This run uses the ASAP7 PDK with modified .lib files. The gates' delay, capacitance and power values were changed, so the results differ from those of the original ASAP7. The other PDK files (.lef, .gds, wire RC) are unchanged.

**config.mk**
```make
export PLATFORM = asap7
export DESIGN_NAME = johnson_phase_monitor
export DESIGN_NICKNAME = d
export VERILOG_FILES = /design/src/rtl/johnson_phase_monitor.sv
export SDC_FILE = /design/constraint.sdc
export NUM_CORES = 1
export LEC_CHECK = 0
export BC_NLDM_LIB_FILES = /design/modified/asap7sc7p5t_AO_RVT_FF_nldm_211120.lib /design/modified/asap7sc7p5t_INVBUF_RVT_FF_nldm_220122.lib /design/modified/asap7sc7p5t_OA_RVT_FF_nldm_211120.lib /design/modified/asap7sc7p5t_SIMPLE_RVT_FF_nldm_211120.lib /design/modified/asap7sc7p5t_SEQ_RVT_FF_nldm_220123.lib
export BUFFER_PORTS_ARGS = -buffer_cell BUFx2_ASAP7_75t_R
export CORE_UTILIZATION = 55
export CORNER = BC
export DETAILED_ROUTE_END_ITERATION = 7
export MAX_ROUTING_LAYER = M5
export PLACE_DENSITY = 0.81
export SYNTH_ARGS = -nofsm -noshare
export SYNTH_HDL_FRONTEND = slang
export SYNTH_SLANG_ARGS = --single-unit
export TNS_END_PERCENT = 1
```
**constraint.sdc**
```tcl
# times in ps, capacitances in fF
create_clock -name clk -period 320 [get_ports clk]
set_clock_uncertainty 5 [all_clocks]
set_input_delay 32 -clock clk [delete_from_list [all_inputs] [get_ports clk]]
set_output_delay 32 -clock clk [all_outputs]
set_load 2 [all_outputs]
```
**src/rtl/johnson_phase_monitor.sv**
```systemverilog
// Registers a Johnson count, classifies each step, decodes the phase and
// tracks lock, step errors and completed rotations.
module johnson_phase_monitor #(
    parameter int N        = 4,
    parameter int LOCK_CNT = 2,
    parameter int CYC_W    = 8
) (
    input  logic                      clk,
    input  logic                      clr,
    input  logic                      en,
    input  logic [N-1:0]              q_in,
    output logic [2*N-1:0]            phase,
    output logic [$clog2(2*N)-1:0]    phase_idx,
    output logic                      locked,
    output logic                      err,
    output logic                      err_sticky,
    output logic [CYC_W-1:0]          cycle_cnt,
    output logic                      wrap
);

    localparam int P     = 2 * N;
    localparam int IDX_W = $clog2(P);
    localparam logic [3:0] LOCK_V = 4'(LOCK_CNT);
    localparam logic [IDX_W-1:0] LAST_IDX = IDX_W'(P - 1);

    typedef enum logic {
        UNLOCKED = 1'b0,
        LOCKED   = 1'b1
    } state_t;

    state_t             r_state;
    logic [N-1:0]       r_q;
    logic               r_q_valid;
    logic [IDX_W-1:0]   r_prev_idx;
    logic               r_prev_valid;
    logic [3:0]         r_match_cnt;

    logic               w_legal;
    logic [IDX_W-1:0]   w_idx;
    logic [IDX_W-1:0]   w_next_idx;
    logic               w_adv;
    logic               w_hold;
    logic               w_bad;
    logic               w_rot;
    logic [3:0]         w_match_inc;
    logic [CYC_W-1:0]   w_cyc_inc;

    // Code k: low k bits set for k < N, else low k-N bits clear, rest set.
    function automatic logic [N-1:0] jcode(input int k);
        logic [N-1:0] c;
        for (int b = 0; b < N; b++)
            c[b] = (k < N) ? (b < k) : (b >= k - N);
        return c;
    endfunction

    always_comb begin
        w_legal = 1'b0;
        w_idx   = '0;
        for (int k = 0; k < P; k++) begin
            if (r_q == jcode(k)) begin
                w_legal = 1'b1;
                w_idx   = IDX_W'(k);
            end
        end
    end

    assign w_next_idx  = (r_prev_idx == LAST_IDX) ? '0 : r_prev_idx + 1'b1;
    assign w_adv       = w_legal && r_prev_valid && (w_idx == w_next_idx);
    assign w_hold      = w_legal && r_prev_valid && (w_idx == r_prev_idx);
    assign w_bad       = !w_legal || (r_prev_valid && !w_adv && !w_hold);
    assign w_rot       = w_adv && (r_state == LOCKED)
                       && (r_prev_idx == LAST_IDX);
    assign w_match_inc = r_match_cnt + 4'd1;
    assign w_cyc_inc   = cycle_cnt + 1'b1;

    always_ff @(posedge clk or posedge clr) begin
        if (clr) begin
            r_state      <= UNLOCKED;
            r_q          <= '0;
            r_q_valid    <= 1'b0;
            r_prev_idx   <= '0;
            r_prev_valid <= 1'b0;
            r_match_cnt  <= '0;
            phase        <= '0;
            phase_idx    <= '0;
            locked       <= 1'b0;
            err          <= 1'b0;
            err_sticky   <= 1'b0;
            cycle_cnt    <= '0;
            wrap         <= 1'b0;
        end else begin
            err  <= 1'b0;
            wrap <= 1'b0;
            if (en) begin
                r_q       <= q_in;
                r_q_valid <= 1'b1;
                if (r_q_valid) begin
                    if (w_legal) begin
                        phase        <= P'(1) << w_idx;
                        phase_idx    <= w_idx;
                        r_prev_idx   <= w_idx;
                        r_prev_valid <= 1'b1;
                    end else begin
                        phase        <= '0;
                        r_prev_valid <= 1'b0;
                    end
                    unique case (r_state)
                        UNLOCKED: begin
                            if (w_adv) begin
                                if (w_match_inc == LOCK_V) begin
                                    r_state     <= LOCKED;
                                    locked      <= 1'b1;
                                    r_match_cnt <= '0;
                                end else begin
                                    r_match_cnt <= w_match_inc;
                                end
                            end else if (w_bad) begin
                                r_match_cnt <= '0;
                            end
                        end
                        LOCKED: begin
                            if (w_bad) begin
                                err         <= 1'b1;
                                err_sticky  <= 1'b1;
                                locked      <= 1'b0;
                                r_state     <= UNLOCKED;
                                r_match_cnt <= '0;
                            end else if (w_rot) begin
                                cycle_cnt <= w_cyc_inc;
                                wrap      <= (w_cyc_inc == '0);
                            end
                        end
                    endcase
                end
            end
        end
    end

endmodule

```
**asap7_excerpts/config.mk**
```make
# From asap7/config.mk (excerpt)
# A value set with ?= is a default, which the design's own settings replace.
export DONT_USE_CELLS          = *x1p*_ASAP7* *xp*_ASAP7*
export DONT_USE_CELLS          += SDF* ICG*
export IO_PLACER_H             ?= M4
export IO_PLACER_V             ?= M5
export PLACE_DENSITY ?= 0.60
export MIN_ROUTING_LAYER       ?= M2
export MIN_CLK_ROUTING_LAYER   ?= M4
export MAX_ROUTING_LAYER       ?= M7
```
**asap7_excerpts/tech.lef**
```lef
# From asap7/lef/asap7_tech_1x_201209.lef (excerpt)
LAYER M2
  TYPE ROUTING ;
  DIRECTION HORIZONTAL ;
  WIDTH 0.018 ;
  PITCH 0.045 0.036 ;
END M2
LAYER M3
  TYPE ROUTING ;
  DIRECTION VERTICAL ;
  PITCH 0.036 ;
  WIDTH 0.018 ;
END M3
LAYER M4
  TYPE ROUTING ;
  DIRECTION HORIZONTAL ;
  PITCH 0.048 ;
  WIDTH 0.024 ;
END M4
LAYER M5
  TYPE ROUTING ;
  DIRECTION VERTICAL ;
  PITCH 0.048 ;
  WIDTH 0.024 ;
END M5
LAYER M6
  TYPE ROUTING ;
  DIRECTION HORIZONTAL ;
  PITCH 0.064 ;
  WIDTH 0.032 ;
END M6
LAYER M7
  TYPE ROUTING ;
  DIRECTION VERTICAL ;
  PITCH 0.064 ;
  WIDTH 0.032 ;
  TYPE ROUTING ;
  DIRECTION VERTICAL ;
END M7
# From asap7/lef/asap7sc7p5t_28_R_1x_220121a.lef (excerpt)
SITE asap7sc7p5t
  CLASS CORE ;
  SIZE 0.054 BY 0.270 ;
END asap7sc7p5t
```
**asap7_excerpts/setRC.tcl**
```tcl
# From asap7/setRC.tcl (excerpt)
# Resistance in kohm and capacitance in fF, per um of wire. Final timing uses extracted values instead.
set_layer_rc -layer M2 -resistance 4.62311E-02 -capacitance 1.84542E-01
set_layer_rc -layer M3 -resistance 3.63251E-02 -capacitance 1.53955E-01
set_layer_rc -layer M4 -resistance 2.03083E-02 -capacitance 1.89434E-01
set_layer_rc -layer M5 -resistance 1.93005E-02 -capacitance 1.71593E-01
set_layer_rc -layer M6 -resistance 1.18619E-02 -capacitance 1.76146E-01
set_layer_rc -layer M7 -resistance 1.25311E-02 -capacitance 1.47030E-01
set_wire_rc -signal -resistance 3.23151E-02 -capacitance 1.73323E-01
set_wire_rc -clock -resistance 5.13971E-02 -capacitance 1.44549E-01
```
**asap7_excerpts/modified/cells.lib**
```liberty
/* modified .lib: these are not the original PDK's values */
/* Excerpt of the modified library that the flow read. Cells: for some kinds of gate, the type with
   the most instances after synthesis of the first run. It also covers part of the worst setup path
   after synthesis of the first run. Delay tables are given for some arcs of that path, cut to the
   rows and columns near its slews and loads. Of an arc's conditions, only those that set its delay
   on the path are kept. Further tables are examples, with their first few index points only. Units
   and nominal conditions, the same in each file, are given once. Everything else is left out. */
/* /design/modified/asap7sc7p5t_AO_RVT_FF_nldm_211120.lib (modified) */
library (asap7sc7p5t_AO_RVT_FF_nldm_211120) {
  delay_model : table_lookup;
  capacitive_load_unit (1,ff);
  leakage_power_unit : "1pW";
  time_unit : "1ps";
  voltage_unit : "1V";
  input_threshold_pct_fall : 50;
  input_threshold_pct_rise : 50;
  nom_voltage : 0.77;
  output_threshold_pct_fall : 50;
  output_threshold_pct_rise : 50;
  slew_lower_threshold_pct_fall : 10;
  slew_lower_threshold_pct_rise : 10;
  slew_upper_threshold_pct_fall : 90;
  slew_upper_threshold_pct_rise : 90;
  lu_table_template (delay_template_7x7_x1) {
    variable_1 : input_net_transition;
    variable_2 : total_output_net_capacitance;
  }
  cell (AO21x1_ASAP7_75t_R) {
    area : 0.08748;
    leakage_power () {
      value : 153.368;
    }
    pin (Y) {
      direction : output;
      function : "(A1 * A2) + (B)";
      max_capacitance : 46.08;
    }
    pin (A1) {
      direction : input;
      capacitance : 0.626208;
      rise_capacitance : 0.626208;
      fall_capacitance : 0.617713;
    }
    pin (A2) {
      direction : input;
      capacitance : 0.640515;
      rise_capacitance : 0.640515;
      fall_capacitance : 0.640341;
    }
    pin (B) {
      direction : input;
      capacitance : 0.640808;
      rise_capacitance : 0.633086;
      fall_capacitance : 0.640808;
    }
  }
  cell (AO31x2_ASAP7_75t_R) {
    area : 0.23328;
    pin (Y) {
      direction : output;
      function : "(A1 * A2 * A3) + (B)";
      max_capacitance : 92.16;
      timing () {
        related_pin : "B";
        timing_sense : positive_unate;
        timing_type : combinational;
        when : "(A1 * A2 * !A3)";
        cell_fall (delay_template_7x7_x1) {
          index_1 ("10, 20, 40");
          index_2 ("1.44, 2.88");
          values ( \
            "11.0426, 12.6394", \
            "13.1064, 14.632", \
            "15.9995, 17.5882" \
          );
        }
      }
    }
    pin (A1) {
      direction : input;
      capacitance : 1.24898;
      rise_capacitance : 1.23244;
      fall_capacitance : 1.24898;
    }
    pin (A2) {
      direction : input;
      capacitance : 1.16925;
      rise_capacitance : 1.16925;
      fall_capacitance : 1.16759;
    }
    pin (A3) {
      direction : input;
      capacitance : 1.15908;
      rise_capacitance : 1.15908;
      fall_capacitance : 1.15749;
    }
    pin (B) {
      direction : input;
      capacitance : 1.00593;
      rise_capacitance : 1.00593;
      fall_capacitance : 1.00524;
    }
  }
}
/* /design/modified/asap7sc7p5t_INVBUF_RVT_FF_nldm_220122.lib (modified) */
library (asap7sc7p5t_INVBUF_RVT_FF_nldm_211120) {
  lu_table_template (delay_template_7x7_x1) {
    variable_1 : input_net_transition;
    variable_2 : total_output_net_capacitance;
  }
  power_lut_template (power_template_7x7_x1) {
    variable_1 : input_transition_time;
    variable_2 : total_output_net_capacitance;
  }
  cell (BUFx2_ASAP7_75t_R) {
    area : 0.0729;
    leakage_power () {
      value : 126.119;
    }
    pin (Y) {
      direction : output;
      function : "A";
      max_capacitance : 92.16;
    }
    pin (A) {
      direction : input;
      capacitance : 0.513567;
      rise_capacitance : 0.513567;
      fall_capacitance : 0.513268;
    }
  }
  cell (BUFx6f_ASAP7_75t_R) {
    area : 0.1458;
    pin (Y) {
      direction : output;
      function : "A";
      max_capacitance : 184.32;
      timing () {
        related_pin : "A";
        timing_sense : positive_unate;
        timing_type : combinational;
        cell_fall (delay_template_7x7_x1) {
          index_1 ("5, 10, 20");
          index_2 ("2.88, 5.76");
          values ( \
            "10.7291, 12.2296", \
            "12.2959, 13.7854", \
            "15.1254, 16.6379" \
          );
        }
      }
    }
    pin (A) {
      direction : input;
      capacitance : 1.18651;
      rise_capacitance : 1.18651;
      fall_capacitance : 1.18336;
    }
  }
  cell (INVx1_ASAP7_75t_R) {
    area : 0.04374;
    leakage_power () {
      value : 60.34;
    }
    pin (Y) {
      direction : output;
      function : "!A";
      max_capacitance : 46.08;
      timing () {
        related_pin : "A";
        timing_sense : negative_unate;
        timing_type : combinational;
        cell_rise (delay_template_7x7_x1) {
          index_1 ("5, 10, 20");
          index_2 ("0.72, 1.44, 2.88");
          values ( \
            "3.1918, 4.40543, 6.78193", \
            "4.1001, 5.43889, 7.80468", \
            "5.38553, 7.16385, 9.96607" \
          );
        }
      }
      internal_power () {
        related_pin : "A";
        rise_power (power_template_7x7_x1) {
          index_1 ("5, 10, 20");
          index_2 ("0.72, 1.44");
          values ( \
            "0.26071, 0.268508", \
            "0.251019, 0.255712", \
            "0.254404, 0.256238" \
          );
        }
      }
    }
    pin (A) {
      direction : input;
      capacitance : 0.567484;
      rise_capacitance : 0.567453;
      fall_capacitance : 0.567484;
    }
  }
}
/* /design/modified/asap7sc7p5t_OA_RVT_FF_nldm_211120.lib (modified) */
library (asap7sc7p5t_OA_RVT_FF_nldm_211120) {
  lu_table_template (delay_template_7x7_x1) {
    variable_1 : input_net_transition;
    variable_2 : total_output_net_capacitance;
  }
  cell (OA21x2_ASAP7_75t_R) {
    area : 0.10206;
    leakage_power () {
      value : 146.807;
    }
    pin (Y) {
      direction : output;
      function : "(A1 * B) + (A2 * B)";
      max_capacitance : 92.16;
      timing () {
        related_pin : "A1";
        timing_sense : positive_unate;
        timing_type : combinational;
        cell_rise (delay_template_7x7_x1) {
          index_1 ("5, 10, 20");
          index_2 ("1.44, 2.88");
          values ( \
            "10.0993, 11.7333", \
            "11.0429, 12.6774", \
            "12.8522, 14.4698" \
          );
        }
      }
    }
    pin (A1) {
      direction : input;
      capacitance : 0.624541;
      rise_capacitance : 0.616221;
      fall_capacitance : 0.624541;
    }
    pin (A2) {
      direction : input;
      capacitance : 0.654975;
      rise_capacitance : 0.654975;
      fall_capacitance : 0.654905;
    }
    pin (B) {
      direction : input;
      capacitance : 0.642684;
      rise_capacitance : 0.642684;
      fall_capacitance : 0.635545;
    }
  }
}
/* /design/modified/asap7sc7p5t_SIMPLE_RVT_FF_nldm_211120.lib (modified) */
library (asap7sc7p5t_SIMPLE_RVT_FF_nldm_250407) {
  lu_table_template (delay_template_7x7) {
    variable_1 : input_net_transition;
    variable_2 : total_output_net_capacitance;
  }
  power_lut_template (power_template_7x7) {
    variable_1 : input_transition_time;
    variable_2 : total_output_net_capacitance;
  }
  cell (AND3x1_ASAP7_75t_R) {
    area : 0.08748;
    cell_leakage_power : 108.975;
    leakage_power () {
      value : 108.975;
    }
    pin (Y) {
      direction : output;
      function : "(A * B * C)";
      max_capacitance : 46.08;
      timing () {
        related_pin : "A";
        timing_sense : positive_unate;
        timing_type : combinational;
        cell_rise (delay_template_7x7) {
          index_1 ("5, 10");
          index_2 ("0.72, 1.44, 2.88");
          values ( \
            "8.33789, 9.69301, 12.007", \
            "9.0026, 10.3502, 12.6605" \
          );
        }
      }
    }
    pin (A) {
      direction : input;
      capacitance : 0.535724;
      rise_capacitance : 0.534986;
      fall_capacitance : 0.535724;
    }
    pin (B) {
      direction : input;
      capacitance : 0.502207;
      rise_capacitance : 0.502207;
      fall_capacitance : 0.493046;
    }
    pin (C) {
      direction : input;
      capacitance : 0.529242;
      rise_capacitance : 0.529242;
      fall_capacitance : 0.519452;
    }
  }
  cell (NAND2x1_ASAP7_75t_R) {
    area : 0.08748;
    cell_leakage_power : 151.887;
    leakage_power () {
      value : 151.887;
    }
    pin (Y) {
      direction : output;
      function : "(!A) + (!B)";
      max_capacitance : 46.08;
      timing () {
        related_pin : "A";
        timing_sense : negative_unate;
        timing_type : combinational;
        cell_rise (delay_template_7x7) {
          index_1 ("5, 10");
          index_2 ("0.72, 1.44");
          values ( \
            "5.50601, 6.92761", \
            "6.66973, 8.09982" \
          );
        }
      }
      internal_power () {
        related_pin : "B";
        rise_power (power_template_7x7) {
          index_1 ("5, 10, 20");
          index_2 ("0.72, 1.44, 2.88");
          values ( \
            "0.256402, 0.28033, 0.302224", \
            "0.233854, 0.254614, 0.278761", \
            "0.225882, 0.238302, 0.254964" \
          );
        }
      }
    }
    pin (A) {
      direction : input;
      capacitance : 0.755286;
      rise_capacitance : 0.755286;
      fall_capacitance : 0.731717;
    }
    pin (B) {
      direction : input;
      capacitance : 0.756385;
      rise_capacitance : 0.755258;
      fall_capacitance : 0.756385;
    }
  }
  cell (NOR2x1_ASAP7_75t_R) {
    area : 0.08748;
    cell_leakage_power : 82.1125;
    leakage_power () {
      value : 82.1125;
    }
    pin (Y) {
      direction : output;
      function : "(!A * !B)";
      max_capacitance : 46.08;
    }
    pin (A) {
      direction : input;
      capacitance : 1.01318;
      rise_capacitance : 0.979058;
      fall_capacitance : 1.01318;
    }
    pin (B) {
      direction : input;
      capacitance : 1.0269;
      rise_capacitance : 1.0269;
      fall_capacitance : 1.02507;
    }
  }
  cell (NOR3x2_ASAP7_75t_R) {
    area : 0.2916;
    pin (Y) {
      direction : output;
      function : "(!A * !B * !C)";
      max_capacitance : 92.16;
      timing () {
        related_pin : "B";
        timing_sense : negative_unate;
        timing_type : combinational;
        cell_fall (delay_template_7x7) {
          index_1 ("5, 10");
          index_2 ("1.44, 2.88");
          values ( \
            "6.39907, 7.78395", \
            "7.48179, 8.88743" \
          );
        }
      }
    }
    pin (A) {
      direction : input;
      capacitance : 2.69744;
      rise_capacitance : 2.69744;
      fall_capacitance : 2.68765;
    }
    pin (B) {
      direction : input;
      capacitance : 2.63696;
      rise_capacitance : 2.54475;
      fall_capacitance : 2.63696;
    }
    pin (C) {
      direction : input;
      capacitance : 2.44765;
      rise_capacitance : 2.34818;
      fall_capacitance : 2.44765;
    }
  }
  cell (OR3x1_ASAP7_75t_R) {
    area : 0.08748;
    pin (Y) {
      direction : output;
      function : "(A) + (B) + (C)";
      max_capacitance : 46.08;
      timing () {
        related_pin : "C";
        timing_sense : positive_unate;
        timing_type : combinational;
        cell_fall (delay_template_7x7) {
          index_1 ("5, 10");
          index_2 ("0.72, 1.44, 2.88");
          values ( \
            "16.9834, 19.1911, 22.8541", \
            "17.744, 19.9508, 23.6128" \
          );
        }
      }
    }
    pin (A) {
      direction : input;
      capacitance : 0.581789;
      rise_capacitance : 0.581789;
      fall_capacitance : 0.580696;
    }
    pin (B) {
      direction : input;
      capacitance : 0.545736;
      rise_capacitance : 0.535299;
      fall_capacitance : 0.545736;
    }
    pin (C) {
      direction : input;
      capacitance : 0.575179;
      rise_capacitance : 0.563515;
      fall_capacitance : 0.575179;
    }
  }
  cell (OR4x1_ASAP7_75t_R) {
    area : 0.10206;
    cell_leakage_power : 79.8994;
    leakage_power () {
      value : 79.8994;
    }
    pin (Y) {
      direction : output;
      function : "(A) + (B) + (C) + (D)";
      max_capacitance : 46.08;
    }
    pin (A) {
      direction : input;
      capacitance : 0.584668;
      rise_capacitance : 0.584668;
      fall_capacitance : 0.583288;
    }
    pin (B) {
      direction : input;
      capacitance : 0.546144;
      rise_capacitance : 0.535908;
      fall_capacitance : 0.546144;
    }
    pin (C) {
      direction : input;
      capacitance : 0.544977;
      rise_capacitance : 0.533703;
      fall_capacitance : 0.544977;
    }
    pin (D) {
      direction : input;
      capacitance : 0.561094;
      rise_capacitance : 0.548836;
      fall_capacitance : 0.561094;
    }
  }
  cell (OR5x1_ASAP7_75t_R) {
    area : 0.11664;
    pin (Y) {
      direction : output;
      function : "(A) + (B) + (C) + (D) + (E)";
      max_capacitance : 46.08;
      timing () {
        related_pin : "D";
        timing_sense : positive_unate;
        timing_type : combinational;
        cell_fall (delay_template_7x7) {
          index_1 ("5, 10, 20");
          index_2 ("0.72, 1.44, 2.88, 5.76");
          values ( \
            "26.6732, 29.4036, 33.8386, 41.1435", \
            "27.476, 30.2078, 34.6315, 41.9446", \
            "28.8978, 31.6296, 36.0508, 43.3652" \
          );
        }
      }
    }
    pin (A) {
      direction : input;
      capacitance : 0.504933;
      rise_capacitance : 0.504933;
      fall_capacitance : 0.503238;
    }
    pin (B) {
      direction : input;
      capacitance : 0.465005;
      rise_capacitance : 0.454865;
      fall_capacitance : 0.465005;
    }
    pin (C) {
      direction : input;
      capacitance : 0.463222;
      rise_capacitance : 0.452589;
      fall_capacitance : 0.463222;
    }
    pin (D) {
      direction : input;
      capacitance : 0.463583;
      rise_capacitance : 0.452124;
      fall_capacitance : 0.463583;
    }
    pin (E) {
      direction : input;
      capacitance : 0.499868;
      rise_capacitance : 0.487679;
      fall_capacitance : 0.499868;
    }
  }
  cell (TIEHIx1_ASAP7_75t_R) {
    area : 0.04374;
    cell_leakage_power : 1.16754;
    leakage_power () {
      value : 1.16754;
    }
    pin (H) {
      direction : output;
      function : "1";
    }
  }
  cell (XNOR2x2_ASAP7_75t_R) {
    area : 0.16038;
    cell_leakage_power : 336.516;
    leakage_power () {
      value : 336.516;
    }
    pin (Y) {
      direction : output;
      function : "(A * B) + (!A * !B)";
      max_capacitance : 92.16;
      timing () {
        related_pin : "A";
        timing_sense : non_unate;
        timing_type : combinational;
        cell_rise (delay_template_7x7) {
          index_1 ("5, 10, 20");
          index_2 ("1.44, 2.88");
          values ( \
            "15.7588, 17.4821", \
            "16.6369, 18.3643", \
            "18.1738, 19.8989" \
          );
        }
      }
    }
    pin (A) {
      direction : input;
      capacitance : 0.746746;
      rise_capacitance : 0.742323;
      fall_capacitance : 0.746746;
    }
    pin (B) {
      direction : input;
      capacitance : 0.699895;
      rise_capacitance : 0.699895;
      fall_capacitance : 0.63357;
    }
  }
}
/* /design/modified/asap7sc7p5t_SEQ_RVT_FF_nldm_220123.lib (modified) */
library (asap7sc7p5t_SEQ_RVT_FF_nldm_220123) {
  lu_table_template (delay_template_7x7) {
    variable_1 : input_net_transition;
    variable_2 : total_output_net_capacitance;
  }
  power_lut_template (passive_power_template_7x1) {
    variable_1 : input_transition_time;
  }
  cell (DFFASRHQNx1_ASAP7_75t_R) {
    area : 0.37908;
    leakage_power () {
      value : 417.569;
    }
    pin (QN) {
      direction : output;
      function : "IQN";
      max_capacitance : 46.08;
      timing () {
        related_pin : "CLK";
        timing_sense : non_unate;
        timing_type : rising_edge;
        cell_rise (delay_template_7x7) {
          index_1 ("5, 10");
          index_2 ("0.72, 1.44, 2.88");
          values ( \
            "20.6886, 22.6664, 25.931", \
            "21.537, 23.5206, 26.7867" \
          );
        }
      }
    }
    pin (CLK) {
      direction : input;
      capacitance : 0.442774;
      rise_capacitance : 0.442774;
      fall_capacitance : 0.442603;
      internal_power () {
        when : "(!D * !RESETN * !SETN * !QN)";
        rise_power (passive_power_template_7x1) {
          index_1 ("5, 10, 20");
          values ( \
            "0.598755, 0.590091, 0.5817" \
          );
        }
      }
    }
    pin (D) {
      direction : input;
      capacitance : 0.548618;
      rise_capacitance : 0.548618;
      fall_capacitance : 0.54605;
    }
    pin (RESETN) {
      direction : input;
      capacitance : 0.70656;
      rise_capacitance : 0.70656;
      fall_capacitance : 0.704267;
    }
    pin (SETN) {
      direction : input;
      capacitance : 1.02472;
      rise_capacitance : 1.02266;
      fall_capacitance : 1.02472;
    }
    ff (IQN,IQNN) {
      clear : "!SETN";
      clocked_on : "CLK";
      next_state : "!D";
      preset : "!RESETN";
    }
  }
}
```
Results with the modified .lib:
-- The excerpt's cells in the synthesized netlist of the first run
- instances and area (cell type ; count ; total area (sq um)):
    INVx1 ; 36 ; 1.575
    DFFASRHQNx1 ; 34 ; 12.889
    NAND2x1 ; 18 ; 1.575
    OA21x2 ; 12 ; 1.225
    OR4x1 ; 10 ; 1.021
    OR3x1 ; 10 ; 0.875
    XNOR2x2 ; 9 ; 1.443
    AO21x1 ; 9 ; 0.787
    NOR2x1 ; 8 ; 0.700
    BUFx2 ; 8 ; 0.583
    AND3x1 ; 7 ; 0.612
    OR5x1 ; 3 ; 0.350
    AO31x2 ; 2 ; 0.467
    BUFx6f ; 2 ; 0.292
    NOR3x2 ; 1 ; 0.292
    TIEHIx1 ; 1 ; 0.044
    other types (17) ; 38 ; 4.651
    total ; 208 ; 29.379

-- Slew, load and delay along the worst setup path after synthesis of the first run
No wires, ideal clock.
- path type: register to register
- clock arrival at the launching flip-flop: 0.0 ps
- arc by arc (cell type ; arc ; edge in and out ; slew at the input (ps) ; fanout ; output load (fF) ; cell delay (ps) ; output arrival (ps)):
    DFFASRHQNx1 ; CLK to QN ; rise to rise ; 0.0 ; 1 ; 1.19 ; 21.1 ; 21.1
    BUFx6f ; A to Y ; rise to rise ; 9.3 ; 6 ; 6.08 ; 13.2 ; 34.4
    NOR3x2 ; B to Y ; rise to fall ; 8.7 ; 2 ; 1.48 ; 7.2 ; 41.6
    AO31x2 ; B to Y ; fall to fall ; 10.7 ; 4 ; 2.36 ; 12.2 ; 53.8
    OR5x1 ; D to Y ; fall to fall ; 6.3 ; 1 ; 1.18 ; 28.6 ; 82.4
    BUFx6f ; A to Y ; fall to fall ; 12.0 ; 7 ; 5.02 ; 14.0 ; 96.4
    OR3x1 ; C to Y ; fall to fall ; 7.1 ; 2 ; 0.96 ; 18.1 ; 114.5
    OR5x1 ; D to Y ; fall to fall ; 8.4 ; 2 ; 2.43 ; 33.0 ; 147.5
    NOR3x1 ; C to Y ; fall to rise ; 17.5 ; 1 ; 0.55 ; 7.9 ; 155.3
- arrival time: 155.3 ps
- data required time: 306.7 ps
- slack: 151.4 ps

Results with the modified .lib:
==> run_summary.xml, run 1 <==
<?xml version="1.0" encoding="UTF-8"?>
<metrics>
  <group name="power">
    <metric name="net-switching-power" unit="uW">129</metric>
    <metric name="share_comb_of_total_power" unit="%">28.5</metric>
    <metric name="worst_ir_drop_vdd" unit="mV">3.94</metric>
    <metric name="share_seq_of_total_power" unit="%">47.0</metric>
    <metric name="power_leakage" unit="nW">29.7</metric>
    <metric name="power.total" unit="uW">532</metric>
    <metric name="p_per_area" unit="nW/um^2">15400</metric>
    <metric name="p_int" unit="uW">403</metric>
    <metric name="switching_power_share_of_the_total" unit="%">24.3</metric>
    <metric name="power_frac_clock" unit="%">24.6</metric>
  </group>
  <group name="logic_synthesis">
    <metric name="post_synth.cell_area_avg" unit="sq um">0.141</metric>
    <metric name="seq_area_frac_synth" unit="%">43.9</metric>
    <metric name="synthesized_netlist_cell_count" unit="">208</metric>
    <metric name="ys.warnings.count" unit="">1</metric>
    <metric name="count_of_state_elements_after_synthesis" unit="">34</metric>
    <metric name="synth.lib_cells_used.distinct" unit="">33</metric>
    <metric name="syn_area" unit="sq um">29.4</metric>
  </group>
  <group name="worst_setup_path">
    <metric name="critPathSlowestCell" unit="">DFFASRHQNx1</metric>
    <metric name="cpLargestDelayFamily" unit="">simple AND/OR/NAND/NOR gates</metric>
    <metric name="timing.critical_path.buf_inv" unit="">1</metric>
    <metric name="worst_ep_required_time" unit="ps">340</metric>
    <metric name="worst_path_largest_cell_delay" unit="ps">43</metric>
    <metric name="cp_cell_sequence" unit="">INVx1 &gt; AO31x2 &gt; OR5x1 &gt; OR3x1 &gt; OR5x1 &gt; NOR3x1</metric>
    <metric name="crit_fanout" unit="">14</metric>
    <metric name="criticalPathCategory" unit="">reg -&gt; reg</metric>
    <metric name="worst_setup_end_kind" unit="">flop</metric>
    <metric name="critical_path_arrival" unit="ps">217</metric>
    <metric name="setup.worst_path.start_class" unit="">flop</metric>
    <metric name="path_common_cell" unit="">OR5x1</metric>
  </group>
  <group name="clock_network">
    <metric name="cts-root-to-sink-buffers" unit="">2</metric>
    <metric name="clock_sink_count" unit="">34</metric>
    <metric name="ctsResizeCount" unit="">0</metric>
    <metric name="clkSlewWorstSetupHoldPaths" unit="ps">19</metric>
    <metric name="post-cts-setup-buffers" unit="">0</metric>
    <metric name="hold_buffer_count_at_cts" unit="">0</metric>
    <metric name="cts_made_buffers" unit="">5</metric>
    <metric name="h-tree-depth" unit="">2</metric>
    <metric name="tritoncts_clock_tree" unit="">done</metric>
    <metric name="cts-root-buf" unit="">BUFx2</metric>
    <metric name="insertion_delay" unit="ps">33</metric>
  </group>
  <group name="outcome">
    <metric name="run_status" unit="">finished clean</metric>
  </group>
  <group name="global_route">
    <metric name="grt-ovfl-total" unit="">0</metric>
    <metric name="wire_length_of_the_first_global_routing_pass" unit="um">782</metric>
    <metric name="grt_pass1_vias" unit="">1783</metric>
    <metric name="grtUsageTotal" unit="%">9.04</metric>
    <metric name="maximum_number_of_pins_on_one_net_before_global_route_repair" unit="">35</metric>
  </group>
  <group name="timing">
    <metric name="setup_tns" unit="ps">0</metric>
    <metric name="total_count_of_hold_check_failures_in_the_final_report" unit="">0</metric>
    <metric name="final_max_slew_viols" unit="">0</metric>
    <metric name="fmaxAchievable" unit="MHz">5070</metric>
    <metric name="slew_headroom" unit="%">63.8</metric>
    <metric name="tightest_slew" unit="ps">116</metric>
    <metric name="final_critical_path_setup_slack" unit="ps">123</metric>
    <metric name="unrepaired_setup_endpoints_after_global_routing" unit="">no</metric>
    <metric name="post-route-period-util" unit="%">61.6</metric>
    <metric name="period_needed" unit="ps">197</metric>
    <metric name="setup_violations" unit="">0</metric>
  </group>
  <group name="floorplan">
    <metric name="core_area" unit="sq um">50.8</metric>
    <metric name="die_area" unit="sq um">86.6</metric>
    <metric name="row_count" unit="">26</metric>
    <metric name="fp.dieH" unit="um">9.31</metric>
    <metric name="boundaryPins" unit="">30</metric>
    <metric name="floorplan.die.width" unit="um">9.31</metric>
    <metric name="initial_core_utilization" unit="%">57.8</metric>
  </group>
  <group name="final_layout">
    <metric name="area.growth.synth_to_final" unit="%">17.2</metric>
    <metric name="n_fill_cell" unit="">283</metric>
    <metric name="post_route_cells_drive_above_1_share" unit="%">31.0</metric>
    <metric name="fin_nets" unit="">274</metric>
    <metric name="antenna_cells" unit="">0</metric>
  </group>
  <group name="detailed_routing">
    <metric name="vias_per_cell" unit="">5.99</metric>
    <metric name="wl" unit="um">466</metric>
    <metric name="first_pass_iters" unit="">2</metric>
    <metric name="route.detailed.wl_per_inst" unit="um">1.46</metric>
    <metric name="detail_route.drc_violations" unit="">0</metric>
    <metric name="drt.antenna.violating_nets" unit="">0</metric>
    <metric name="detail_route.iter0.violations" unit="">15</metric>
    <metric name="via_count" unit="">1918</metric>
  </group>
  <group name="placement">
    <metric name="weighted_congestion_reported_at_the_end_of_routability_driven_placement" unit="">0.583</metric>
    <metric name="hpwl" unit="um">356</metric>
    <metric name="preCtsSetupSlack" unit="ps">127</metric>
    <metric name="port_buffers" unit="">29</metric>
  </group>
  <group name="flow_run">
    <metric name="maxCapViolations" unit="">0</metric>
  </group>
  <group name="hold_path">
    <metric name="hold_path_class" unit="">in -&gt; reg</metric>
  </group>
</metrics>
cell type report:
type | count | area, sq um | share of cell area, %
Clock buffer | 8 | 0.846 | 2.46
Inverter | 36 | 1.57 | 4.57
Multi-Input combinational cell | 127 | 14.0 | 40.7
Sequential cell | 34 | 12.9 | 37.4
Tap cell | 52 | 1.52 | 4.40
Tie cell | 34 | 1.49 | 4.32
Timing Repair Buffer | 29 | 2.11 | 6.14
routing by layer:
metal | up-vias | track usage, % | wire length, um
M1 | 770 | - | -
M2 | 1046 | 14.5 | 179
M3 | 83 | 14.2 | 236
M4 | 19 | 2.30 | 36
M5 | 0 | 2.94 | 14
M6 | 0 | - | 0
M7 | - | - | 0
cells in the final DEF, fill, tap and decap left out, drive strengths merged, types with 2 or more instances in the layout:
cell type / count
NOR2: 8
OAI22: 2
AND3: 7
NAND2: 18
INV: 36
AO31: 2
NOR3: 3
TIEHI: 34
XNOR2: 11
BUF: 37
OR4: 10
AO21: 9
AND2: 6
DFFASRHQN: 34
OA21: 12
AND4: 2
OR2: 6
OA211: 6
OR3: 10
OAI21: 3
OR5: 3
worst paths after layout:
kind                                 startpoint                endpoint  slack [ps]  depth (start not counted)
setup reg to reg             r_q[3]$_DFFE_PP0P_          wrap$_DFF_PP0_         123                          6
setup / recovery             r_q[3]$_DFFE_PP0P_          wrap$_DFF_PP0_         123                          6
max in group asynchronous                   clr    phase[3]$_DFFE_PP0P_         263                          2
hold / removal                          q_in[3]      r_q[3]$_DFFE_PP0P_           5                          2
min in group asynchronous                   clr  err_sticky$_DFFE_PP0P_          29                          2
hold reg to reg            phase[7]$_DFFE_PP0P_    phase[7]$_DFFE_PP0P_          16                          1
worst register-to-register path: cells and delay by family (launching register included):
kind                   cells  stage delay [ps]
AO/OA/AOI/OAI              1               15
AND/OR/NAND/NOR            4              107
buffers and inverters      1               20
flip-flops                 1               43
sequential cells by signal, summed over array words and instances, names as in the netlist:
register	count
cycle_cnt	8
phase	8
r_match_cnt	4
r_q	4
r_prev_idx	3
err	1
err_sticky	1
locked	1
r_prev_valid	1
r_q_valid	1
r_state	1
wrap	1
stage by stage:
stage	area [sq um]	hold WS, ps	utilization, %	std cells
final	34.4	5.28	67.8	320
after global routing	34.4	2.97	67.8	320
after CTS	34.4	4.36	67.8	320
after detailed placement	33.6	16.0	66.1	312
after global placement	33.6	16.0	66.1	312
after floorplan	30.8	14.9	-	241
power groups by stage:
stage | combinational (mW) | clock, mW | sequential (mW)
6_report | 0.151 | 0.131 | 0.250
5_1_grt | 0.157 | 0.136 | 0.251
4_1_cts | 0.152 | 0.133 | 0.250
3_5_place_dp | 0.151 | 0 | 0.256
3_3_place_gp | 0.151 | 0 | 0.255
2_1_floorplan | 0.141 | 0 | 0.246
synth_stat cells:
cell	number	area share (%)
INVx1	36	5.4
DFFASRHQNx1	34	44
NAND2x1	18	5.4
OA21x2	12	4.2
OR3x1	10	3.0
OR4x1	10	3.5
AO21x1	9	2.7
XNOR2x2	9	4.9
BUFx2	8	2.0
NOR2x1	8	2.4
AND3x1	7	2.1
AND2x2	6	1.8
OA211x2	6	2.4
OR2x2	6	1.8
OAI21x1	3	1.2
OR5x1	3	1.2
AND4x1	2	0.69
AO31x2	2	1.6
BUFx6f	2	0.99
NOR3x1	2	1.1
OAI22x1	2	0.99
XNOR2x1	2	1.2
AND5x1	1	0.40
AO211x2	1	0.79
AO22x1	1	0.45
AO32x1	1	0.40
AOI21x1	1	0.40
AOI22x1	1	0.50
NOR3x2	1	0.99
OA22x2	1	0.50
OA31x2	1	0.74
TIEHIx1	1	0.15
XOR2x2	1	0.55
cell families after synthesis:
kind of cell	after synthesis	synth area share [%]
AND/OR/NAND/NOR	74	24.2
buffers and inverters	46	8.34
AO/OA/AOI/OAI	41	16.8
flip-flops	34	43.9
XOR/XNOR	12	6.65
other	1	0.149
No activity file was read; power rests on OpenSTA's default activity.
==> inputs of run 2 (changes only) <==
--- a/config.mk
+++ b/config.mk
@@ -7,11 +7,11 @@
 export LEC_CHECK = 0
 export BC_NLDM_LIB_FILES = /design/modified/asap7sc7p5t_AO_RVT_FF_nldm_211120.lib /design/modified/asap7sc7p5t_INVBUF_RVT_FF_nldm_220122.lib /design/modified/asap7sc7p5t_OA_RVT_FF_nldm_211120.lib /design/modified/asap7sc7p5t_SIMPLE_RVT_FF_nldm_211120.lib /design/modified/asap7sc7p5t_SEQ_RVT_FF_nldm_220123.lib
 export BUFFER_PORTS_ARGS = -buffer_cell BUFx2_ASAP7_75t_R
-export CORE_UTILIZATION = 55
+export CORE_UTILIZATION = 52
 export CORNER = BC
 export DETAILED_ROUTE_END_ITERATION = 7
 export MAX_ROUTING_LAYER = M5
-export PLACE_DENSITY = 0.81
+export PLACE_DENSITY = 0.8
 export SYNTH_ARGS = -nofsm -noshare
 export SYNTH_HDL_FRONTEND = slang
 export SYNTH_SLANG_ARGS = --single-unit
==> constraint.sdc (replaced) <==
# times in ps, capacitances in fF
create_clock -name clk -period 180 [get_ports clk]
set_clock_uncertainty 5 [all_clocks]
set_input_delay 18 -clock clk [delete_from_list [all_inputs] [get_ports clk]]
set_output_delay 18 -clock clk [all_outputs]
set_load 2 [all_outputs]
Results with the modified .lib:
==> run_summary.xml, run 2 (synthesis gave the netlist of run 1 again) <==
<?xml version="1.0" encoding="UTF-8"?>
<metrics>
  <group name="timing">
    <metric name="setup_violations" unit="">0</metric>
    <metric name="slew_headroom" unit="%">62.8</metric>
    <metric name="tightest_slew" unit="ps">119</metric>
    <metric name="total_count_of_hold_check_failures_in_the_final_report" unit="">0</metric>
    <metric name="unrepaired_setup_endpoints_after_global_routing" unit="">no</metric>
    <metric name="final_max_slew_viols" unit="">0</metric>
    <metric name="fmaxAchievable" unit="MHz">5740</metric>
    <metric name="post-route-period-util" unit="%">96.8</metric>
    <metric name="period_needed" unit="ps">174</metric>
    <metric name="setup_tns" unit="ps">0</metric>
  </group>
  <group name="clock_network">
    <metric name="clock_sink_count" unit="">34</metric>
    <metric name="post-cts-setup-buffers" unit="">0</metric>
    <metric name="insertion_delay" unit="ps">33</metric>
    <metric name="cts-root-to-sink-buffers" unit="">2</metric>
    <metric name="tritoncts_clock_tree" unit="">done</metric>
    <metric name="cts_made_buffers" unit="">5</metric>
    <metric name="hold_buffer_count_at_cts" unit="">5</metric>
    <metric name="h-tree-depth" unit="">2</metric>
    <metric name="clkSlewWorstSetupHoldPaths" unit="ps">19</metric>
    <metric name="ctsResizeCount" unit="">0</metric>
    <metric name="cts-root-buf" unit="">BUFx2</metric>
  </group>
  <group name="worst_setup_path">
    <metric name="setup.worst_path.start_class" unit="">flop</metric>
    <metric name="worst_setup_path_endpoint" unit="">wrap$_DFF_PP0_</metric>
    <metric name="worst_ep_required_time" unit="ps">200</metric>
    <metric name="r2r-end" unit="">wrap$_DFF_PP0_</metric>
    <metric name="timing.critical_path.buf_inv" unit="">1</metric>
    <metric name="worst_setup_path_startpoint" unit="">r_q[1]$_DFFE_PP0P_</metric>
    <metric name="worst_path_largest_cell_delay" unit="ps">36</metric>
    <metric name="criticalPathCategory" unit="">reg -&gt; reg</metric>
    <metric name="worst_r2r_path_depth" unit="">7</metric>
    <metric name="cpLargestDelayFamily" unit="">simple AND/OR/NAND/NOR gates</metric>
    <metric name="crit_fanout" unit="">9</metric>
    <metric name="worst_setup_end_kind" unit="">flop</metric>
    <metric name="reg2reg_slack" unit="ps">6</metric>
    <metric name="critical_path_arrival" unit="ps">194</metric>
    <metric name="critPathSlowestCell" unit="">DFFASRHQNx1</metric>
    <metric name="crit-reg2reg-launch" unit="">r_q[1]$_DFFE_PP0P_</metric>
    <metric name="timing.critical_path.depth" unit="">7</metric>
    <metric name="cp_cell_sequence" unit="">BUFx3 &gt; NAND2x1 &gt; OA211x2 &gt; AO21x1 &gt; OR3x1 &gt; OR5x1 &gt; NOR3x1</metric>
  </group>
  <group name="power">
    <metric name="p_per_area" unit="nW/um^2">27200</metric>
    <metric name="power_leakage" unit="nW">30.8</metric>
    <metric name="power.total" unit="uW">963</metric>
    <metric name="worst_ir_drop_vdd" unit="mV">5.59</metric>
  </group>
  <group name="final_layout">
    <metric name="final-seq-area" unit="sq um">12.9</metric>
    <metric name="reg.largest.list" unit="">cycle_cnt: 8 flops, phase: 8 flops</metric>
    <metric name="post_route_cells_drive_above_1_share" unit="%">33.7</metric>
    <metric name="area.growth.synth_to_final" unit="%">20.5</metric>
    <metric name="most_common_library_cell_in_the_layout_ignoring_fill_and_taps" unit="">BUFx2</metric>
    <metric name="commonest_cells_after_routing_fill_and_taps_aside" unit="">40 x BUFx2, 36 x INVx1, 34 x DFFASRHQNx1, 34 x TIEHIx1, 18 x NAND2x1</metric>
    <metric name="multiInputGateArea" unit="sq um">14.0</metric>
    <metric name="n_fill_cell" unit="">295</metric>
    <metric name="finish.utilization" unit="%">65.2</metric>
    <metric name="fin_nets" unit="">285</metric>
    <metric name="antenna_cells" unit="">0</metric>
  </group>
  <group name="floorplan">
    <metric name="row_count" unit="">27</metric>
    <metric name="initial_core_utilization" unit="%">54.1</metric>
    <metric name="core_area" unit="sq um">54.3</metric>
    <metric name="boundaryPins" unit="">30</metric>
    <metric name="die_area" unit="sq um">90.6</metric>
    <metric name="fp.dieH" unit="um">9.52</metric>
    <metric name="floorplan.die.width" unit="um">9.52</metric>
  </group>
  <group name="global_route">
    <metric name="grt_pass1_vias" unit="">1890</metric>
    <metric name="maximum_number_of_pins_on_one_net_before_global_route_repair" unit="">35</metric>
    <metric name="grtUsageTotal" unit="%">9.18</metric>
    <metric name="wire_length_of_the_first_global_routing_pass" unit="um">823</metric>
    <metric name="grt-ovfl-total" unit="">0</metric>
  </group>
  <group name="detailed_routing">
    <metric name="drt.antenna.violating_nets" unit="">0</metric>
    <metric name="via_count" unit="">2005</metric>
    <metric name="vias_per_cell" unit="">6.02</metric>
    <metric name="detail_route.iter0.violations" unit="">25</metric>
    <metric name="detail_route.drc_violations" unit="">0</metric>
    <metric name="wl" unit="um">483</metric>
    <metric name="first_pass_iters" unit="">3</metric>
    <metric name="route.detailed.wl_per_inst" unit="um">1.45</metric>
  </group>
  <group name="placement">
    <metric name="port_buffers" unit="">29</metric>
    <metric name="weighted_congestion_reported_at_the_end_of_routability_driven_placement" unit="">0.574</metric>
    <metric name="hpwl" unit="um">365</metric>
  </group>
  <group name="hold_path">
    <metric name="hold_path_class" unit="">in -&gt; reg</metric>
  </group>
  <group name="flow_run">
    <metric name="maxCapViolations" unit="">0</metric>
  </group>
  <group name="outcome">
    <metric name="run_status" unit="">finished clean</metric>
  </group>
</metrics>
run 2: changes by cell type in the layout (fill, tap and decap cells not counted):
cell	before	now
BUFx8	1	3
BUFx12	1	0
BUFx3	0	5
BUFx2	35	40
run 2: worst min-delay path by stage:
| stage | slack [ps] | cells past startpoint | start | end |
|---|---|---|---|---|
| final | 2 | 3 | q_in[2] | r_q[2]$_DFFE_PP0P_ |
| after global routing | 0.2 | 3 | q_in[2] | r_q[2]$_DFFE_PP0P_ |
| after CTS | 2 | 3 | q_in[3] | r_q[3]$_DFFE_PP0P_ |
| after detailed placement | 16 | 1 | phase[2]$_DFFE_PP0P_ | phase[2]$_DFFE_PP0P_ |
| after global placement | 16 | 1 | phase[7]$_DFFE_PP0P_ | phase[7]$_DFFE_PP0P_ |
| after floorplan | 15 | 1 | r_q_valid$_DFFE_PP0P_ | r_q_valid$_DFFE_PP0P_ |
run 2: cell type report:
| class | instances | share of cell area [%] |
|---|---|---|
| sequential | 34 | 36.4 |
| clock buffer | 8 | 2.51 |
| tap | 54 | 4.45 |
| tie | 34 | 4.20 |
| timing repair buffer | 40 | 8.44 |
| multi-input combinational | 127 | 39.5 |
| inverter | 36 | 4.45 |
run 2: tightest hold or removal path, stage by stage:
cell and delay [ps]:
BUFx2 9, BUFx2 11, OA21x2 10
run 2: routing by layer:
layer,track usage (%),up-vias,wire length (um)
M1,-,792,-
M2,14.8,1111,178
M3,14.4,84,246
M4,2.80,18,41
M5,2.40,0,17
M6,-,0,0
M7,-,-,0
run 2: power breakdown:
part	switching, mW	internal (mW)	total, mW
Clock	0.0847	0.155	0.240
Combinational	0.120	0.164	0.284
Sequential	0.0271	0.411	0.438
run 2: stage by stage:
| stage | setup WS (ps) | hold WS [ps] | cell area, sq um | std cells |
|---|---|---|---|---|
| floorplan | 11.4 | 14.9 | 30.8 | 241 |
| global placement | 12.4 | 16.0 | 34.1 | 319 |
| detailed placement | 9.23 | 16.1 | 34.1 | 319 |
| CTS | 7.25 | 1.81 | 35.3 | 332 |
| global route | 2.58 | 0.234 | 35.4 | 333 |
| finish | 5.70 | 2.45 | 35.4 | 333 |
==> inputs of run 3 (changes only) <==
--- a/config.mk
+++ b/config.mk
@@ -5,13 +5,14 @@
 export SDC_FILE = /design/constraint.sdc
 export NUM_CORES = 1
 export LEC_CHECK = 0
+export ABC_AREA = 1
 export BC_NLDM_LIB_FILES = /design/modified/asap7sc7p5t_AO_RVT_FF_nldm_211120.lib /design/modified/asap7sc7p5t_INVBUF_RVT_FF_nldm_220122.lib /design/modified/asap7sc7p5t_OA_RVT_FF_nldm_211120.lib /design/modified/asap7sc7p5t_SIMPLE_RVT_FF_nldm_211120.lib /design/modified/asap7sc7p5t_SEQ_RVT_FF_nldm_220123.lib
 export BUFFER_PORTS_ARGS = -buffer_cell BUFx2_ASAP7_75t_R
-export CORE_UTILIZATION = 52
+export CORE_UTILIZATION = 53
 export CORNER = BC
 export DETAILED_ROUTE_END_ITERATION = 7
 export MAX_ROUTING_LAYER = M5
-export PLACE_DENSITY = 0.8
+export PLACE_DENSITY = 0.81
 export SYNTH_ARGS = -nofsm -noshare
 export SYNTH_HDL_FRONTEND = slang
 export SYNTH_SLANG_ARGS = --single-unit
Results with the modified .lib:
==> run_summary.xml, run 3 <==
<?xml version="1.0" encoding="UTF-8"?>
<metrics>
  <group name="outcome">
    <metric name="run_status" unit="">finished clean</metric>
  </group>
  <group name="timing">
    <metric name="final_max_slew_viols" unit="">0</metric>
    <metric name="period_needed" unit="ps">156</metric>
    <metric name="post-route-period-util" unit="%">86.6</metric>
    <metric name="slew_headroom" unit="%">62.9</metric>
    <metric name="total_count_of_hold_check_failures_in_the_final_report" unit="">0</metric>
    <metric name="tightest_slew" unit="ps">119</metric>
    <metric name="fmaxAchievable" unit="MHz">6410</metric>
    <metric name="setup_tns" unit="ps">0</metric>
    <metric name="setup_violations" unit="">0</metric>
    <metric name="unrepaired_setup_endpoints_after_global_routing" unit="">no</metric>
  </group>
  <group name="detailed_routing">
    <metric name="vias_per_cell" unit="">5.59</metric>
    <metric name="wl" unit="um">486</metric>
    <metric name="detail_route.iter0.violations" unit="">26</metric>
    <metric name="route.detailed.wl_per_inst" unit="um">1.41</metric>
    <metric name="drt.antenna.violating_nets" unit="">0</metric>
    <metric name="detail_route.drc_violations" unit="">0</metric>
    <metric name="via_count" unit="">1928</metric>
    <metric name="first_pass_iters" unit="">3</metric>
  </group>
  <group name="power">
    <metric name="share_seq_of_total_power" unit="%">46.1</metric>
    <metric name="power_leakage" unit="nW">35.5</metric>
    <metric name="p_per_area" unit="nW/um^2">25200</metric>
    <metric name="net-switching-power" unit="uW">245</metric>
    <metric name="worst_ir_drop_vdd" unit="mV">6.71</metric>
    <metric name="share_comb_of_total_power" unit="%">28.1</metric>
    <metric name="power_frac_clock" unit="%">25.8</metric>
    <metric name="p_int" unit="uW">674</metric>
    <metric name="switching_power_share_of_the_total" unit="%">26.6</metric>
    <metric name="power.total" unit="uW">918</metric>
  </group>
  <group name="logic_synthesis">
    <metric name="synth.lib_cells_used.distinct" unit="">25</metric>
    <metric name="seq_area_frac_synth" unit="%">41.4</metric>
    <metric name="cell_with_the_most_instances_after_synthesis" unit="">DFFASRHQNx1</metric>
    <metric name="ys.warnings.count" unit="">1</metric>
    <metric name="synthesized_netlist_cell_count" unit="">221</metric>
    <metric name="synth_top_flop_cell" unit="">DFFASRHQNx1</metric>
    <metric name="ys_top_cells_by_count" unit="">34 x DFFASRHQNx1, 33 x INVx1, 20 x AND3x1</metric>
    <metric name="dominant_cells_by_area_after_synthesis" unit="">DFFASRHQNx1 41%, OAI21x1 7.1%, AND3x1 5.6%</metric>
    <metric name="syn_area" unit="sq um">31.1</metric>
    <metric name="synth_async_sr_flop_share" unit="%">100</metric>
    <metric name="yosys.area.top_type_share" unit="%">41.4</metric>
    <metric name="post_synth.cell_area_avg" unit="sq um">0.141</metric>
    <metric name="count_of_state_elements_after_synthesis" unit="">34</metric>
    <metric name="yosysTopAreaCell" unit="">DFFASRHQNx1</metric>
  </group>
  <group name="placement">
    <metric name="port_buffers" unit="">29</metric>
    <metric name="hpwl" unit="um">383</metric>
    <metric name="weighted_congestion_reported_at_the_end_of_routability_driven_placement" unit="">0.582</metric>
    <metric name="dp_cells" unit="">332</metric>
  </group>
  <group name="hold_path">
    <metric name="min_path_cells" unit="">3</metric>
    <metric name="worst_hold_endpoint" unit="">r_q_valid$_DFFE_PP0P_</metric>
    <metric name="hold_path.startpoint" unit="">en</metric>
    <metric name="hold_path_class" unit="">in -&gt; reg</metric>
  </group>
  <group name="worst_setup_path">
    <metric name="worst_r2r_path_depth" unit="">8</metric>
    <metric name="critPathSlowestCell" unit="">DFFASRHQNx1</metric>
    <metric name="worst_ep_required_time" unit="ps">201</metric>
    <metric name="path_common_cell" unit="">OAI21x1</metric>
    <metric name="criticalPathCategory" unit="">reg -&gt; reg</metric>
    <metric name="setup.worst_path.start_class" unit="">flop</metric>
    <metric name="crit_fanout" unit="">11</metric>
    <metric name="reg2reg_slack" unit="ps">24</metric>
    <metric name="crit-reg2reg-launch" unit="">r_q[1]$_DFFE_PP0P_</metric>
    <metric name="cp_cell_sequence" unit="">NOR2x2 &gt; OAI21x1 &gt; AND2x2 &gt; OAI21x1 &gt; NAND2x1 &gt; AND4x2 &gt; NAND2x2 &gt; XOR2x2</metric>
    <metric name="worst_setup_end_kind" unit="">flop</metric>
    <metric name="worst_path_largest_cell_delay" unit="ps">37</metric>
    <metric name="critical_path_arrival" unit="ps">177</metric>
    <metric name="r2r-end" unit="">cycle_cnt[0]$_DFFE_PP0P_</metric>
  </group>
  <group name="final_layout">
    <metric name="fin_cells" unit="">345</metric>
    <metric name="reg.largest.list" unit="">cycle_cnt: 8 flops, phase: 8 flops</metric>
    <metric name="area.growth.synth_to_final" unit="%">17.3</metric>
    <metric name="most_common_library_cell_in_the_layout_ignoring_fill_and_taps" unit="">BUFx2</metric>
    <metric name="commonest_cells_after_routing_fill_and_taps_aside" unit="">39 x BUFx2, 34 x DFFASRHQNx1, 34 x TIEHIx1</metric>
    <metric name="post_route_cells_drive_above_1_share" unit="%">31.1</metric>
    <metric name="n_fill_cell" unit="">303</metric>
    <metric name="fin_nets" unit="">295</metric>
    <metric name="multiInputGateArea" unit="sq um">15.3</metric>
    <metric name="antenna_cells" unit="">0</metric>
    <metric name="final-seq-area" unit="sq um">12.9</metric>
  </group>
  <group name="clock_network">
    <metric name="h-tree-depth" unit="">2</metric>
    <metric name="cts_made_buffers" unit="">5</metric>
    <metric name="post-cts-setup-buffers" unit="">0</metric>
    <metric name="ctsResizeCount" unit="">0</metric>
    <metric name="clkSlewWorstSetupHoldPaths" unit="ps">21</metric>
    <metric name="tritoncts_clock_tree" unit="">done</metric>
    <metric name="insertion_delay" unit="ps">33</metric>
    <metric name="clock_sink_count" unit="">34</metric>
    <metric name="cts-root-to-sink-buffers" unit="">2</metric>
    <metric name="hold_buffer_count_at_cts" unit="">5</metric>
    <metric name="cts-root-buf" unit="">BUFx2</metric>
  </group>
  <group name="global_route">
    <metric name="maximum_number_of_pins_on_one_net_before_global_route_repair" unit="">35</metric>
    <metric name="grt_pass1_vias" unit="">1850</metric>
    <metric name="grtUsageTotal" unit="%">9.27</metric>
    <metric name="grt-ovfl-total" unit="">0</metric>
    <metric name="wire_length_of_the_first_global_routing_pass" unit="um">823</metric>
  </group>
  <group name="flow_run">
    <metric name="maxCapViolations" unit="">0</metric>
  </group>
  <group name="floorplan">
    <metric name="core_area" unit="sq um">57.6</metric>
    <metric name="row_count" unit="">28</metric>
    <metric name="initial_core_utilization" unit="%">54.1</metric>
    <metric name="fp.dieH" unit="um">9.66</metric>
    <metric name="floorplan.die.width" unit="um">9.66</metric>
    <metric name="die_area" unit="sq um">93.4</metric>
    <metric name="boundaryPins" unit="">30</metric>
  </group>
</metrics>
==> run 3: cell count changes after synthesis, moves of 8 or more <==
cell     before  now
XNOR2x2       9    1
OR3x1        10    0
NAND2x2       0   10
XOR2x2        1   10
OAI21x1       3   19
INVx2         0    8
OR4x1        10    0
OA21x2       12    1
AND3x1        7   20
==> run 3: routing by layer <==
layer	wire (um)	part of all wire, %	vias up	global-route usage, %
M6	0	0	0	-
M2	176	36	1025	15.4
M5	25	5.1	0	2.46
M3	243	50	84	14.6
M1	-	-	794	-
M4	40	8.2	25	2.27
M7	0	0	-	-
==> run 3: how the worst max path moves through the flow <==
stage | from | endpoint | slack, ps | cells after the start
2_1_floorplan | r_q[1]$_DFFE_PP0P_ | cycle_cnt[2]$_DFFE_PP0P_ | 41 | 12
3_3_place_gp | r_q[1]$_DFFE_PP0P_ | cycle_cnt[0]$_DFFE_PP0P_ | 28 | 8
3_5_place_dp | r_q[1]$_DFFE_PP0P_ | cycle_cnt[0]$_DFFE_PP0P_ | 27 | 8
4_1_cts | r_q[1]$_DFFE_PP0P_ | cycle_cnt[0]$_DFFE_PP0P_ | 25 | 8
5_1_grt | r_q[1]$_DFFE_PP0P_ | cycle_cnt[0]$_DFFE_PP0P_ | 18 | 9
6_report | r_q[1]$_DFFE_PP0P_ | cycle_cnt[0]$_DFFE_PP0P_ | 24 | 8
==> run 3: per-stage QoR <==
stage | area [sq um] | hold WS (ps) | setup slack [ps] | utilization, %
floorplan | 32.6 | 14.3 | 41.5 | -
global placement | 35.3 | 14.9 | 28.3 | 61.3
detailed placement | 35.3 | 15.2 | 27.3 | 61.3
CTS | 36.5 | 1.65 | 24.7 | 63.4
global route | 36.5 | 1.45 | 18.4 | 63.4
finish | 36.5 | 2.18 | 24.1 | 63.4
==> run 3: cell type report <==
cell class	instances	share of cell area [%]
Clock buffer	7	2.12
Clock inverter	1	0.240
Inverter	41	5.23
Multi-Input combinational cell	138	41.8
Sequential cell	34	35.3
Tap cell	56	4.47
Tie cell	34	4.07
Timing Repair Buffer	34	6.79
==> run 3: logic make-up after synthesis <==
| group | count (synthesis) | share of synthesized area (%) |
|---|---|---|
| AND/OR/NAND/NOR | 84 | 28.7 |
| flip-flops | 34 | 41.4 |
| buffers and inverters | 48 | 9.46 |
| other | 1 | 0.141 |
| XOR/XNOR | 11 | 5.67 |
| AO/OA/AOI/OAI | 43 | 14.7 |
==> run 3: power groups by stage <==
stage | Clock, mW | Combinational (mW) | Sequential [mW]
global route | 0.246 | 0.270 | 0.425
finish | 0.237 | 0.258 | 0.423
floorplan | 0 | 0.233 | 0.428
CTS | 0.239 | 0.259 | 0.423
detailed placement | 0 | 0.255 | 0.435
global placement | 0 | 0.253 | 0.434
==> run 3: critical path, delay by kind of cell (launching register included) <==
family          cells  cell delay, ps
compound gates      2              14
xor+xnor            1              21
simple gates        5              66
flops               1              37
